==> src/rtl/demux2_pkg.sv <==
// Shared types and constants for the two-output stream demultiplexer.
// Optional statistics counters are enabled with the DEMUX2_STATS_EN macro.
package demux2_pkg;

  typedef enum logic [1:0] {
    EMPTY,
    ONE,
    FULL
  } buf_state_t;

  localparam int COUNT_W = 16;

  // Increment that sticks at the all-ones value instead of wrapping.
  function automatic logic [COUNT_W-1:0] sat_inc(input logic [COUNT_W-1:0] v);
    return (v == '1) ? v : v + 1'b1;
  endfunction

endpackage

==> src/rtl/demux2_stream_fifo2.sv <==
// fifo2: two-entry FIFO with EMPTY/ONE/FULL occupancy tracking.
// Head word is presented on dout, forced to zero while the buffer is empty.
module fifo2
  import demux2_pkg::*;
#(
  parameter int n = 32
) (
  input  logic         clk,
  input  logic         rst,
  input  logic         push,
  input  logic         pop,
  input  logic [n-1:0] din,
  output logic [n-1:0] dout,
  output logic         empty,
  output logic         full
);

  buf_state_t   state;
  logic [n-1:0] head;
  logic [n-1:0] tail;

  // Occupancy FSM and storage; push into FULL and pop from EMPTY are ignored.
  always_ff @(posedge clk) begin
    if (rst) begin
      state <= EMPTY;
      head  <= '0;
      tail  <= '0;
    end else begin
      unique case (state)
        EMPTY: begin
          if (push) begin
            head  <= din;
            state <= ONE;
          end
        end
        ONE: begin
          case ({push, pop})
            2'b10: begin
              tail  <= din;
              state <= FULL;
            end
            2'b01: state <= EMPTY;
            // Old head leaves while the new word arrives: new word is head.
            2'b11: head <= din;
            default: ;
          endcase
        end
        FULL: begin
          if (pop) begin
            head  <= tail;
            state <= ONE;
          end
        end
        default: state <= EMPTY;
      endcase
    end
  end

  // Status and masked head word derived from the registered state.
  always_comb begin
    empty = (state == EMPTY);
    full  = (state == FULL);
    dout  = empty ? '0 : head;
  end

endmodule

==> src/rtl/demux2_stream.sv <==
// demux2_stream: routes an input stream to one of two buffered outputs by S.
// Each output has its own two-entry buffer so one stalled output never blocks
// the other. Macro DEMUX2_STATS_EN adds saturating per-output accept counters
// on ports COUNT0/COUNT1.
module demux2_stream
  import demux2_pkg::*;
#(
  parameter int n = 32
) (
  input  logic               CLOCK,
  input  logic               RESET,
  input  logic               S,
  input  logic [n-1:0]       D,
  input  logic               VALID_IN,
  output logic               READY_IN,
  output logic [n-1:0]       Y0,
  output logic [n-1:0]       Y1,
  output logic               VALID0,
  output logic               VALID1,
  input  logic               READY0,
  input  logic               READY1
`ifdef DEMUX2_STATS_EN
  ,
  output logic [COUNT_W-1:0] COUNT0,
  output logic [COUNT_W-1:0] COUNT1
`endif
);

  logic empty0, empty1;
  logic full0, full1;
  logic accept;
  logic push0, push1;
  logic pop0, pop1;

  // Route/handshake: ready depends only on the selected buffer's registered
  // fullness, so there is no path from READY0/READY1 to READY_IN.
  always_comb begin
    READY_IN = S ? ~full1 : ~full0;
    accept   = VALID_IN & READY_IN;
    push0    = accept & ~S;
    push1    = accept & S;
    VALID0   = ~empty0;
    VALID1   = ~empty1;
    pop0     = VALID0 & READY0;
    pop1     = VALID1 & READY1;
  end

  fifo2 #(
    .n(n)
  ) u_buf0 (
    .clk  (CLOCK),
    .rst  (RESET),
    .push (push0),
    .pop  (pop0),
    .din  (D),
    .dout (Y0),
    .empty(empty0),
    .full (full0)
  );

  fifo2 #(
    .n(n)
  ) u_buf1 (
    .clk  (CLOCK),
    .rst  (RESET),
    .push (push1),
    .pop  (pop1),
    .din  (D),
    .dout (Y1),
    .empty(empty1),
    .full (full1)
  );

`ifdef DEMUX2_STATS_EN
  logic [COUNT_W-1:0] cnt0;
  logic [COUNT_W-1:0] cnt1;

  // Saturating count of words accepted for each output.
  always_ff @(posedge CLOCK) begin
    if (RESET) begin
      cnt0 <= '0;
      cnt1 <= '0;
    end else begin
      if (push0) cnt0 <= sat_inc(cnt0);
      if (push1) cnt1 <= sat_inc(cnt1);
    end
  end

  assign COUNT0 = cnt0;
  assign COUNT1 = cnt1;
`endif

endmodule

==> config.mk <==
export PLATFORM = asap7
export DESIGN_NAME = demux2_stream
export DESIGN_NICKNAME = d
export VERILOG_FILES = /design/src/rtl/demux2_pkg.sv /design/src/rtl/demux2_stream_fifo2.sv /design/src/rtl/demux2_stream.sv
export SDC_FILE = /design/constraint.sdc
export NUM_CORES = 1
export LEC_CHECK = 0
export ABC_AREA = 1
export BUFFER_PORTS_ARGS = -buffer_cell BUFx2_ASAP7_75t_R
export CAP_MARGIN = 25
export CORE_ASPECT_RATIO = 0.8
export CORE_MARGIN = 0.75
export CORE_UTILIZATION = 30
export CORNER = BC
export DETAILED_ROUTE_END_ITERATION = 10
export GPL_TIMING_DRIVEN = 1
export SYNTH_ARGS = -nofsm -noshare
export SYNTH_HDL_FRONTEND = slang
export SYNTH_SLANG_ARGS = --single-unit
==> constraint.sdc <==
# times in ps, capacitances in fF
create_clock -name CLOCK -period 340 [get_ports CLOCK]
set_input_delay 51 -clock CLOCK [delete_from_list [all_inputs] [get_ports CLOCK]]
set_output_delay 51 -clock CLOCK [all_outputs]
set_load 5 [all_outputs]
; ---- Yosys cells after proc, flatten, opt, wreduce, memory -nomap -nowiden
; Index checks and enable logic that the tools add are counted.
[classes]
n_bitwise = 10
n_eq_ne = 18
reduce_logical = 10
mux = 19
[op_table]
columns = op, count
row1 = $mux 32, 8
row2 = $pmux 32 s3, 2
row3 = $eq 2x2->1 const B, 6
row4 = $pmux 2 s3, 2
row5 = $eq 2x1->1 const B, 4
row6 = $mux 2, 4
row7 = $ne 2x1->1 const B, 4
row8 = $pmux 2 s2, 2
row9 = $reduce_and 4->1, 2
row10 = $ne 3x2->1 const B, 2
row11 = $reduce_and 3->1, 2
row12 = $reduce_bool 3->1, 2
row13 = $and 1x1->1, 5
row14 = $not 1->1, 5
row15 = $logic_not 2->1, 2
row16 = $ne 2x2->1 const B, 2
row17 = $reduce_and 2->1, 2
row18 = $mux 1, 1
[word_totals]
output_inout_bits = 67
reg_bits = 132
word_cells = 63

; ---- Longest topological paths before layout
; Gate-level depths: netlist (run 1).
[depth]
ltp_word = 8
ltp_mapped = 9

; ---- Cells and area by module
; A second synthesis (run 1) with hierarchy kept.
[unflattened]
hier_cells = 951
area_unflattened_um2 = 111.114
[modules_own_cells]
columns = module, area_per_inst_um2, cells_each, instances
row1 = fifo2, 54.937, 469, 2
row2 = demux2_stream, 1.239, 13, 1

; ---- Least setup slack after synthesis (run 1)
; Ideal clock, no wire load.
[synth_timing]
path_kind = register -> output
start = reg u_buf1.state[1]
end = out Y1[10]
path_slack_ps = 154.6
required_time_ps = 289.0
stages_incl_launch_ff = 5
n_path_buf = 2
arrival_time_ps = 134.4
cell_sequence = DFFHQNx1 > BUFx3 > AND2x2 > BUFx2 > NOR2x1
[synth_via]
elab_chain_len = 2
[synth_rtl]
columns = item, line_no
row1 = from (decl), demux2_stream_fifo2.sv:18  ; buf_state_t state;
row2 = from (signal assigned), demux2_stream_fifo2.sv:25  ; state <= EMPTY;
row3 = from (signal assigned), demux2_stream_fifo2.sv:33  ; state <= ONE;
row4 = from (signal assigned), demux2_stream_fifo2.sv:40  ; state <= FULL;
row5 = $logic_not 2->1, demux2_stream_fifo2.sv:61  ; empty = (state == EMPTY);
row6 = $mux 32, demux2_stream_fifo2.sv:63  ; dout = empty ? '0 : head;
row7 = to (decl), demux2_stream.sv:17  ; output logic [n-1:0] Y1,
; No other way between the ends.

; ---- Worst setup path in the final report (run 1)
; Same ends and word-level chain as after synthesis.

==> results of run 1 <==
[cell usage in the layout, fill, tap and decap left out, drive strengths merged]
cell    Yosys  final
AND2       36     36
AND4        2      2
AO21       98     98
AO31        1      1
AOI21     134    134
BUF        80    152
DFFHQN    132    132
INV        76     77
NAND2     133    133
NAND3      33     33
NOR2       68     68
OA21        7      7
OA211       2      2
OAI21      98     98
[logic make-up (layout without fill, tap and decap cells)]
family,count (synthesis),in the layout,synth area share (%)
DFF,132,132,34.54
and+or+nand+nor,272,272,23.64
AOI/OAI and AO/OA,340,340,33.04
buffers and inverters,156,229,8.779
[sequential cells by signal, summed over array words and instances (netlist names)]
name	flops
u_buf1.state	2
u_buf1.head	32
u_buf0.state	2
u_buf1.tail	32
u_buf0.tail	32
u_buf0.head	32
[through the flow]
step                      setup WS, ps  area [um2]  power [mW]
after floorplan                  154.6       111.4      0.8233
after global placement           89.29       118.2      0.8625
after detailed placement         86.43       118.2      0.8631
after CTS                        32.64       126.7       1.841
after global routing             21.61       126.7       1.871
final                            35.37       126.7       1.831
[layer usage]
| metal | vias to the layer above | GRT usage (%) | share of wire (%) |
|---|---|---|---|
| M1 | 3055 | - | - |
| M2 | 4027 | 15.78 | 42 |
| M3 | 284 | 13.16 | 48 |
| M4 | 81 | 2.403 | 6.2 |
| M5 | 0 | 1.900 | 3.4 |
| M6 | 0 | 0 | 0 |
| M7 | - | 0 | 0 |
[layout make-up]
type	count	share of cell area (%)
clock buffer	31	6.619
clock inverter	1	0.05756
inverter	76	2.659
multi-input combinational	612	49.96
sequential	132	30.39
tap	126	2.901
timing repair buffer	121	7.413
[critical path: stages (launching register included)]
cell      delay, ps
DFFHQNx1         58
AND2x2           54
BUFx3            38
NOR2x1           13
BUFx2            21
[report_power, final]
group	switching (mW)	internal, mW
logic	0.146	0.0672
clock network	0.283	0.703
registers	0.0130	0.619
total	0.442	1.39
[path summary, 6_finish.rpt]
check | endpoint | cells past startpoint | from | slack (ps)
max | Y1[10] | 4 | u_buf1.state[1]$_SDFFE_PP0P_ | 35
min | u_buf0.tail[7]$_SDFFE_PP0P_ | 3 | D[7] | 12
max reg2reg | u_buf0.head[8]$_SDFFE_PP0P_ | 7 | u_buf0.state[1]$_SDFFE_PP0P_ | 82
min reg2reg | u_buf0.head[26]$_SDFFE_PP0P_ | 3 | u_buf0.head[26]$_SDFFE_PP0P_ | 43
==> summary.md, run 1 <==
| Metric | Value |
|---|---|
| Ys flop type | `DFFHQNx1` |
| Tmin final | `304.6 ps` |
| CTS buffer count | `17` |
| FF+latch count, synth | `132` |
| Max Cap Viol | `0` |
| CTS resizes | `0` |
| Synthesized net count | `938` |
| CP max FO | `20` |
| Final setup viols | `0` |
| Final weighted congestion in routability-driven placement | `0.5278` |
| DR iter-0 viols | `168` |
| Share of layout cells above drive strength 1 | `21.07%` |
| Register area | `38.49 um2` |
| Hold Fails Final Rpt | `0` |
| Required time worst endpoint | `289 ps` |
| CTS tree | `built` |
| Die area | `431.9 um2` |
| Synth unique cells | `20` |
| Detailed Routing Iterations Pass 1 | `4` |
| Wire length per cell | `2.136 um` |
| Gate Count Post-Synth | `900` |
| Clock Latency Late Sink | `62 ps` |
| Fin nets | `998` |
| Root buf cell | `BUFx8` |
| IO Pins | `105` |
| Final setup skew | `7.765 ps` |
| Setup total negative slack | `0 ps` |
| Pins Over Slew Limit | `0` |
| Number of diodes | `0` |
| Die height | `18.74 um` |
| Leak pwr | `77.22 nW` |
| CP endpoint kind | `output port` |
| Clock sinks | `132` |
| Final Non-Filler Cells | `1099` |
| CP arrival | `254 ps` |
| Routed wl M3 | `1127 um` |
| Wire length on M2 | `993 um` |
| Clock Tree Buf Depth | `2` |
| Multi-input gate area | `63.28 um2` |
| PD cells | `14460 nW/um2` |
| Hold_ws | `11.88 ps` |
| Rows | `63` |
| Fmax | `3283 MHz` |
| Final core utilization | `34.65%` |
| Hpwl dp | `1652 um` |
| Worst Tran Pin Value | `163.1 ps` |
| Synthesized area | `111.4 um2` |
| Die width | `23.05 um` |
| IO buf count | `104` |
| Pin count of the biggest net entering global routing | `50` |
| FILL cells | `1769` |
| CP Class | `reg -> out` |
| Hold/Removal Path Class | `in -> reg` |
| Headroom to the max-slew limit | `49.02%` |
| Area grow syn2layout | `13.66%` |
| Via density | `6.776` |
| First-pass GRT wire length | `3705 um` |
| Top-area cell type share of the netlist area | `34.54%` |
| Synth Warn # | `1` |
| # DRC | `0` |
| Gr ovfl total | `0` |
| Max IR drop VDD | `0.007814 V` |
| Fin crit share | `89.60%` |
| FFs w/ async S/R, synth | `0%` |
| Run status | `completed` |
| Post-CTS Hold Fix Bufs | `0` |
| Placed cell count | `1067` |
| GRT Util Overall | `6.807%` |
| Most frequent cell after synthesis | `AOI21x1` |
| # Post-CTS Setup Buffers | `0` |
| H-tree depth | `4` |
| Clock-pin slew on the worst setup and hold paths | `11 ps` |
| Initial Util | `30.48%` |
| Core area | `365.6 um2` |
| Commonest cells post-synth | `134 x AOI21x1, 132 x DFFHQNx1, 132 x NAND2x1, 98 x AO21x1, 98 x OAI21x1` |
| Synth area leaders | `DFFHQNx1 35%, AOI21x1 14%, NAND2x1 10%` |
| Synth area leader | `DFFHQNx1` |
| Vias | `7447` |
| Register area share after synthesis | `34.54%` |
| Total Wirelength | `2348 um` |
| Synthesized area per cell | `0.1238 um2` |
| RSZ-0062 raised after global routing | `no` |
| Wire length on M4 | `145 um` |
| Number of global-route vias before repair | `7186` |
| Detail Route Antenna Nets | `0` |
| Startpoint types | `flop` |
No activity file was read; power rests on OpenSTA's default activity.
==> inputs of run 2 (changes only) <==
- CORE_UTILIZATION: 30 -> 64
- PLACE_DENSITY: unset -> 0.88
==> run 2 against run 1 <==
  * Critical path type unchanged
  * Design area down 3.5%
  * Critical endpoint is now Y1[7]
  * Cell count decreased by 3.8%
  * Combinational power hardly changed
  * Fmax up 5.2%
  * Utilization rose by 37 points
  * Routed wire length fell by 17%
  * Hold slack improved by 0.087 ps
  * Count of clock-buffer cells in the layout down 2
  * Largest cell class unchanged
==> summary.md, run 2 (synthesis gave the netlist of run 1 again) <==
| Metric | Value |
|---|---|
| Run status | `completed` |
| Initial Util | `65.11% (+35 points)` |
| Fmax | `3455 MHz (+5.2%)` |
| Die width | `16.25 um (-29%)` |
| Number of global-route vias before repair | `7065 (-1.7%)` |
| CP arrival | `238 ps (-15 ps)` |
| Pin count of the biggest net entering global routing | `66 (+32%)` |
| R2R setup slack | `90 ps (+8 ps)` |
| Hold Fails Final Rpt | `0 (unchanged)` |
| Number of diodes | `0 (unchanged)` |
| # Post-CTS Setup Buffers | `0 (unchanged)` |
| Placed inst area | `117.2 um2 (-0.89%)` |
| CP Class | `reg -> out` |
| Hold depth | `3 (unchanged)` |
| Switch share | `26.43% (+2.3 points)` |
| Hold_sp | `D[10]` |
| Headroom to the max-slew limit | `47.97% (-1.1 points)` |
| Sequential power share | `43.1% (+8.6 points)` |
| Core area | `171.2 um2 (-53%)` |
| Commonest cells after routing, fill and taps aside | `134 x AOI21x1, 132 x DFFHQNx1, 130 x NAND2x1` |
| Clock Latency Late Sink | `61 ps (-2 ps)` |
| First-pass GRT wire length | `3230 um (-13%)` |
| Pins Over Slew Limit | `0 (unchanged)` |
| Root buf cell | `BUFx4` |
| Area grow syn2layout | `9.669%` |
| PD cells | `11970 nW/um2 (-17%)` |
| Reg2reg end | `u_buf0.head[26]$_SDFFE_PP0P_` |
| Clk pwr share | `42.4% (-12 points)` |
| Gr ovfl total | `0 (unchanged)` |
| Crit path launch | `u_buf1.state[1]$_SDFFE_PP0P_` |
| Rows | `43 (-32%)` |
| Startpoint types | `flop` |
| Fin nets | `998 (unchanged)` |
| Worst Hold End | `u_buf0.tail[10]$_SDFFE_PP0P_` |
| Reg2reg start | `u_buf0.state[0]$_SDFFE_PP0P_` |
| GRT Util Overall | `11.37% (+4.6 points)` |
| CTS buffer count | `17 (unchanged)` |
| CP endpoint kind | `output port` |
| Max IR drop VDD | `0.005555 V (-29%)` |
| Share of layout cells above drive strength 1 | `20.91% (-0.16 points)` |
| Clock-pin slew on the worst setup and hold paths | `11 ps (about the same)` |
| Fin crit share | `85.13% (-4.5 points)` |
| Setup total negative slack | `0 ps (unchanged)` |
| Detail Route Antenna Nets | `0 (unchanged)` |
| Final setup skew | `2.974 ps (-4.791 ps)` |
| Hold/Removal Path Class | `in -> reg` |
| Tmin final | `289.5 ps (-15.17 ps)` |
| Final setup viols | `0 (unchanged)` |
| Hpwl dp | `1367 um (-17%)` |
| Final weighted congestion in routability-driven placement | `0.5441 (+3.1%)` |
| IO Pins | `105 (unchanged)` |
| Worst Tran Pin Value | `166.5 ps (+3.376 ps)` |
| # DRC | `0 (unchanged)` |
| R2r worst-path depth | `6 (-1)` |
| Setup slack after layout | `50.55 ps (+15.17 ps)` |
| FILL cells | `930 (-47%)` |
| CTS resizes | `0 (unchanged)` |
| Required time worst endpoint | `289 ps (about the same)` |
| Post-CTS Hold Fix Bufs | `0 (unchanged)` |
| Detailed Routing Iterations Pass 1 | `3 (-1)` |
| DP Worst Slack | `94.92 ps (+8.494 ps)` |
| Max Cap Viol | `0 (unchanged)` |
| Clock sinks | `132 (unchanged)` |
| Clock Tree Buf Depth | `2 (unchanged)` |
| Die area | `216.2 um2 (-50%)` |
| Comb pwr share | `14.5% (+2.9 points)` |
| CTS tree | `built` |
| Psw | `0.3868 mW (-12%)` |
| DR iter-0 viols | `178 (+6.0%)` |
| Via density | `7.157 (+5.6%)` |
| Vias | `7565 (+1.6%)` |
| H-tree depth | `4 (unchanged)` |
| IO buf count | `104 (unchanged)` |
| Total Wirelength | `1940 um (-17%)` |
| Most common cell after layout, fill and taps aside | `AOI21x1` |
| CP max FO | `33 (+65%)` |
| Internal Pwr Total | `1.077 mW (-22%)` |
| Wire length per cell | `1.835 um (-14%)` |
| Leak pwr | `73.84 nW (-4.4%)` |
| Die height | `13.30 um (-29%)` |
| RSZ-0062 raised after global routing | `no` |
| Final instance area | `122.2 um2 (-3.5%)` |
==> run 2: worst max path at each step <==
stage                                  end  slack (ps)  cells past startpoint
5_1_grt                             Y1[23]          40                      4
3_5_place_dp   u_buf0.tail[7]$_SDFFE_PP0P_          95                      5
4_1_cts                             Y1[10]          52                      4
6_report                             Y1[7]          51                      4
3_3_place_gp   u_buf0.tail[8]$_SDFFE_PP0P_          99                      5
2_1_floorplan                       Y1[10]         155                      4
==> run 2: through the flow <==
stage / power [mW] / std cells / hold WS (ps) / utilization [%]
2_1_floorplan: 0.8233 / 900 / 41.89 / -
3_3_place_gp: 0.8566 / 1026 / 42.45 / 68.33
3_5_place_dp: 0.8595 / 1027 / 43.05 / 68.45
4_1_cts: 1.466 / 1057 / 10.36 / 71.40
5_1_grt: 1.496 / 1057 / 9.275 / 71.40
6_report: 1.463 / 1057 / 11.96 / 71.40
==> run 2: metal layers <==
| metal | wire length (um) | GRT usage [%] |
|---|---|---|
| M3 | 1039 | 24.24 |
| M2 | 696 | 24.81 |
| M5 | 49 | 2.666 |
| M6 | 0 | 0 |
| M4 | 154 | 3.431 |
| M7 | 0 | 0 |
==> run 2: critical path, cell delays in order (launching register included) <==
cell      delay [ps]
DFFHQNx1          59
AND2x2            24
BUFx3             44
NOR2x1            15
BUFx2             23
==> run 2: cell type report <==
class | count | area, um2 | share of cell area, %
Multi-Input combinational cell | 612 | 63.28 | 51.78
Clock buffer | 29 | 4.986 | 4.080
Clock inverter | 1 | 0.07290 | 0.05965
Tap cell | 86 | 2.508 | 2.052
Sequential cell | 132 | 38.49 | 31.50
Inverter | 76 | 3.368 | 2.756
Timing Repair Buffer | 121 | 9.506 | 7.779
==> run 2: power by group through the flow <==
stage / logic, mW / clock network (mW) / registers, mW
6_report: 0.212 / 0.621 / 0.630
3_3_place_gp: 0.209 / 0 / 0.647
4_1_cts: 0.212 / 0.623 / 0.631
5_1_grt: 0.222 / 0.643 / 0.631
3_5_place_dp: 0.212 / 0 / 0.648
2_1_floorplan: 0.178 / 0 / 0.645
==> inputs of run 3 (changes only) <==
- CORE_UTILIZATION: 64 -> 59
- PLACE_DENSITY: 0.88 -> 0.82
- clock period: 340 -> 330 ps (I/O delays scaled with it)
==> run 3 against run 2 <==
  * Cell count grew 0.85%
  * Count of clock-buffer cells in the layout shrank 6
  * Largest power group is now clock
  * Sequential power up 3%
  * Design area rose by 0.77%
  * Sequential cell count unchanged
  * Total power up 6.0%
  * Setup slack worse by 21 ps
  * First-iteration DRC count up 12%
  * Largest cell class unchanged
==> summary.md, run 3 (synthesis gave the netlist of run 1 again) <==
| Metric | Value |
|---|---|
| Final setup viols | `0 (unchanged)` |
| Die height | `13.79 um (+3.7%)` |
| PD cells | `12600 nW/um2 (+5.2%)` |
| Setup slack after layout | `29.30 ps (-21.25 ps)` |
| R2r worst-path depth | `5 (-1)` |
| Wire length per cell | `1.860 um (+1.4%)` |
| Wire length on M4 | `146 um (-5.2%)` |
| IO buf count | `104 (unchanged)` |
| Post-CTS Hold Fix Bufs | `0 (unchanged)` |
| Rows | `45 (+4.7%)` |
| Register area | `38.49 um2 (unchanged)` |
| Max IR drop VDD | `0.007087 V (+28%)` |
| DR iter-0 viols | `199 (+12%)` |
| Fin nets | `1001 (+0.30%)` |
| Tmin final | `300.7 ps` |
| Hold Fails Final Rpt | `0 (unchanged)` |
| Core area | `186.3 um2 (+8.9%)` |
| Clock-pin slew on the worst setup and hold paths | `13 ps (+2 ps)` |
| Routed wl M3 | `1007 um (-3.1%)` |
| First-pass GRT wire length | `3275 um (+1.4%)` |
| Required time worst endpoint | `281 ps (-8 ps)` |
| Setup total negative slack | `0 ps (unchanged)` |
| GRT Util Overall | `10.78% (-0.59 points)` |
| Detail Route Antenna Nets | `0 (unchanged)` |
| Commonest cells after routing, fill and taps aside | `134 x AOI21x1, 132 x DFFHQNx1, 130 x NAND2x1` |
| Hold_sp | `D[7]` |
| # DRC | `0 (unchanged)` |
| Fin crit share | `91.12%` |
| Clk pwr share | `43.9% (+1.5 points)` |
| RSZ-0062 raised after global routing | `no` |
| CTS resizes | `0 (unchanged)` |
| Pin count of the biggest net entering global routing | `67 (+1.5%)` |
| # Post-CTS Setup Buffers | `0 (unchanged)` |
| Detailed Routing Iterations Pass 1 | `4 (+1)` |
| Final setup skew | `3.389 ps (+0.4144 ps)` |
| Internal Pwr Total | `1.121 mW (+4.1%)` |
| Max Cap Viol | `0 (unchanged)` |
| Clock Tree Buf Depth | `2 (unchanged)` |
| Worst Tran Pin Value | `166.0 ps (-0.4603 ps)` |
| FILL cells | `986 (+6.0%)` |
| Hold/Removal Path Class | `in -> reg` |
| Final weighted congestion in routability-driven placement | `0.5237 (-3.7%)` |
| Hold_ws | `8.250 ps (-3.712 ps)` |
| CTS buffer count | `17 (unchanged)` |
| Clock Latency Late Sink | `63 ps (+2 ps)` |
| CP Class | `reg -> out` |
| Multi-input gate area | `63.28 um2 (unchanged)` |
| Via density | `7.064 (-1.3%)` |
| Initial Util | `59.80% (-5.3 points)` |
| Number of global-route vias before repair | `6902 (-2.3%)` |
| Die area | `232.6 um2 (+7.6%)` |
| Number of diodes | `0 (unchanged)` |
| IO Pins | `105 (unchanged)` |
| Share of layout cells above drive strength 1 | `21.31% (+0.41 points)` |
| Sequential power share | `41.8% (-1.3 points)` |
| Startpoint types | `flop` |
| Reg2reg end | `u_buf1.head[11]$_SDFFE_PP0P_` |
| CP max FO | `18 (-45%)` |
| Comb pwr share | `14.2% (-0.3 points)` |
| Clock sinks | `132 (unchanged)` |
| CP arrival | `251 ps (+13 ps)` |
| Pins Over Slew Limit | `0 (unchanged)` |
| CTS tree | `built` |
| Gr ovfl total | `0 (unchanged)` |
| Die width | `16.87 um (+3.8%)` |
| H-tree depth | `4 (unchanged)` |
| Root buf cell | `BUFx4` |
| Total Wirelength | `1983 um (+2.2%)` |
| R2R setup slack | `86 ps (-4 ps)` |
| Run status | `completed` |
| Vias | `7530 (-0.46%)` |
| Area grow syn2layout | `10.52%` |
| Switch share | `27.72% (+1.3 points)` |
| Hold depth | `3 (unchanged)` |
| Wire length on M2 | `758 um (+8.9%)` |
| Reg2reg start | `u_buf1.state[1]$_SDFFE_PP0P_` |
| Headroom to the max-slew limit | `48.11% (+0.14 points)` |
| Hpwl dp | `1380 um (+0.98%)` |
| DP Worst Slack | `83.27 ps (-11.66 ps)` |
| CP endpoint kind | `output port` |
| Most common cell after layout, fill and taps aside | `AOI21x1` |
| Worst Hold End | `u_buf0.tail[7]$_SDFFE_PP0P_` |
| Psw | `0.4300 mW (+11%)` |
| Leak pwr | `74.89 nW (+1.4%)` |
| Fmax | `3326 MHz` |
run 3: cell types whose count changed in the layout (fill, tap and decap cells not counted):
cell    previous run  this run
BUFx4f             6         1
INVx3              2         7
BUFx2            106       104
INVx5              0         2
BUFx10            17        18
BUFx24             0         1
BUFx3             11        12
BUFx6f             5         6
INVx6              0         1
run 3: final cells by class:
type,count,share of cell area [%]
Multi-Input combinational cell,612,51.38
Inverter,76,2.735
Sequential cell,132,31.25
Clock inverter,9,0.6156
Tap cell,90,2.131
Timing Repair Buffer,124,8.074
Clock buffer,23,3.812
run 3: worst max-delay path, stage by stage, from the launching register on:
cell and delay, ps:
DFFHQNx1 58, AND2x2 48, BUFx3 40, NOR2x1 13, BUFx2 21
run 3: metal layers:
layer | vias up | GRT usage, % | share of wire [%]
M7 | - | 0 | 0
M6 | 0 | 0 | 0
M5 | 0 | 3.511 | 3.6
M4 | 78 | 3.300 | 7.4
M3 | 334 | 21.47 | 51
M2 | 4057 | 24.23 | 38
M1 | 3061 | - | -
run 3: per-stage QoR:
| stage | instances | instance area [um2] | total power, mW | utilization, % |
|---|---|---|---|---|
| global route | 1066 | 123.2 | 1.585 | 66.10 |
| detailed placement | 1034 | 117.7 | 0.8886 | 63.17 |
| finish | 1066 | 123.2 | 1.551 | 66.10 |
| global placement | 1032 | 117.3 | 0.8850 | 62.95 |
| floorplan | 900 | 111.4 | 0.8483 | - |
| CTS | 1066 | 123.2 | 1.554 | 66.10 |
run 3: worst max path at each step:
stage                                            start                          end  slack (ps)  cells past startpoint
after global placement    u_buf1.state[1]$_SDFFE_PP0P_  u_buf1.head[8]$_SDFFE_PP0P_          87                      5
after global routing      u_buf1.state[1]$_SDFFE_PP0P_                        Y1[9]          19                      4
after CTS                 u_buf1.state[1]$_SDFFE_PP0P_                        Y1[9]          29                      4
after detailed placement  u_buf1.state[1]$_SDFFE_PP0P_  u_buf1.head[4]$_SDFFE_PP0P_          83                      5
after floorplan           u_buf1.state[1]$_SDFFE_PP0P_                       Y1[10]         146                      4
final                     u_buf1.state[1]$_SDFFE_PP0P_                        Y1[9]          29                      4
run 3: power by group through the flow:
stage / registers (mW) / logic [mW] / clock network, mW
global placement: 0.667 / 0.218 / 0
floorplan: 0.665 / 0.183 / 0
global route: 0.650 / 0.231 / 0.705
CTS: 0.649 / 0.222 / 0.683
detailed placement: 0.667 / 0.221 / 0
finish: 0.649 / 0.221 / 0.681
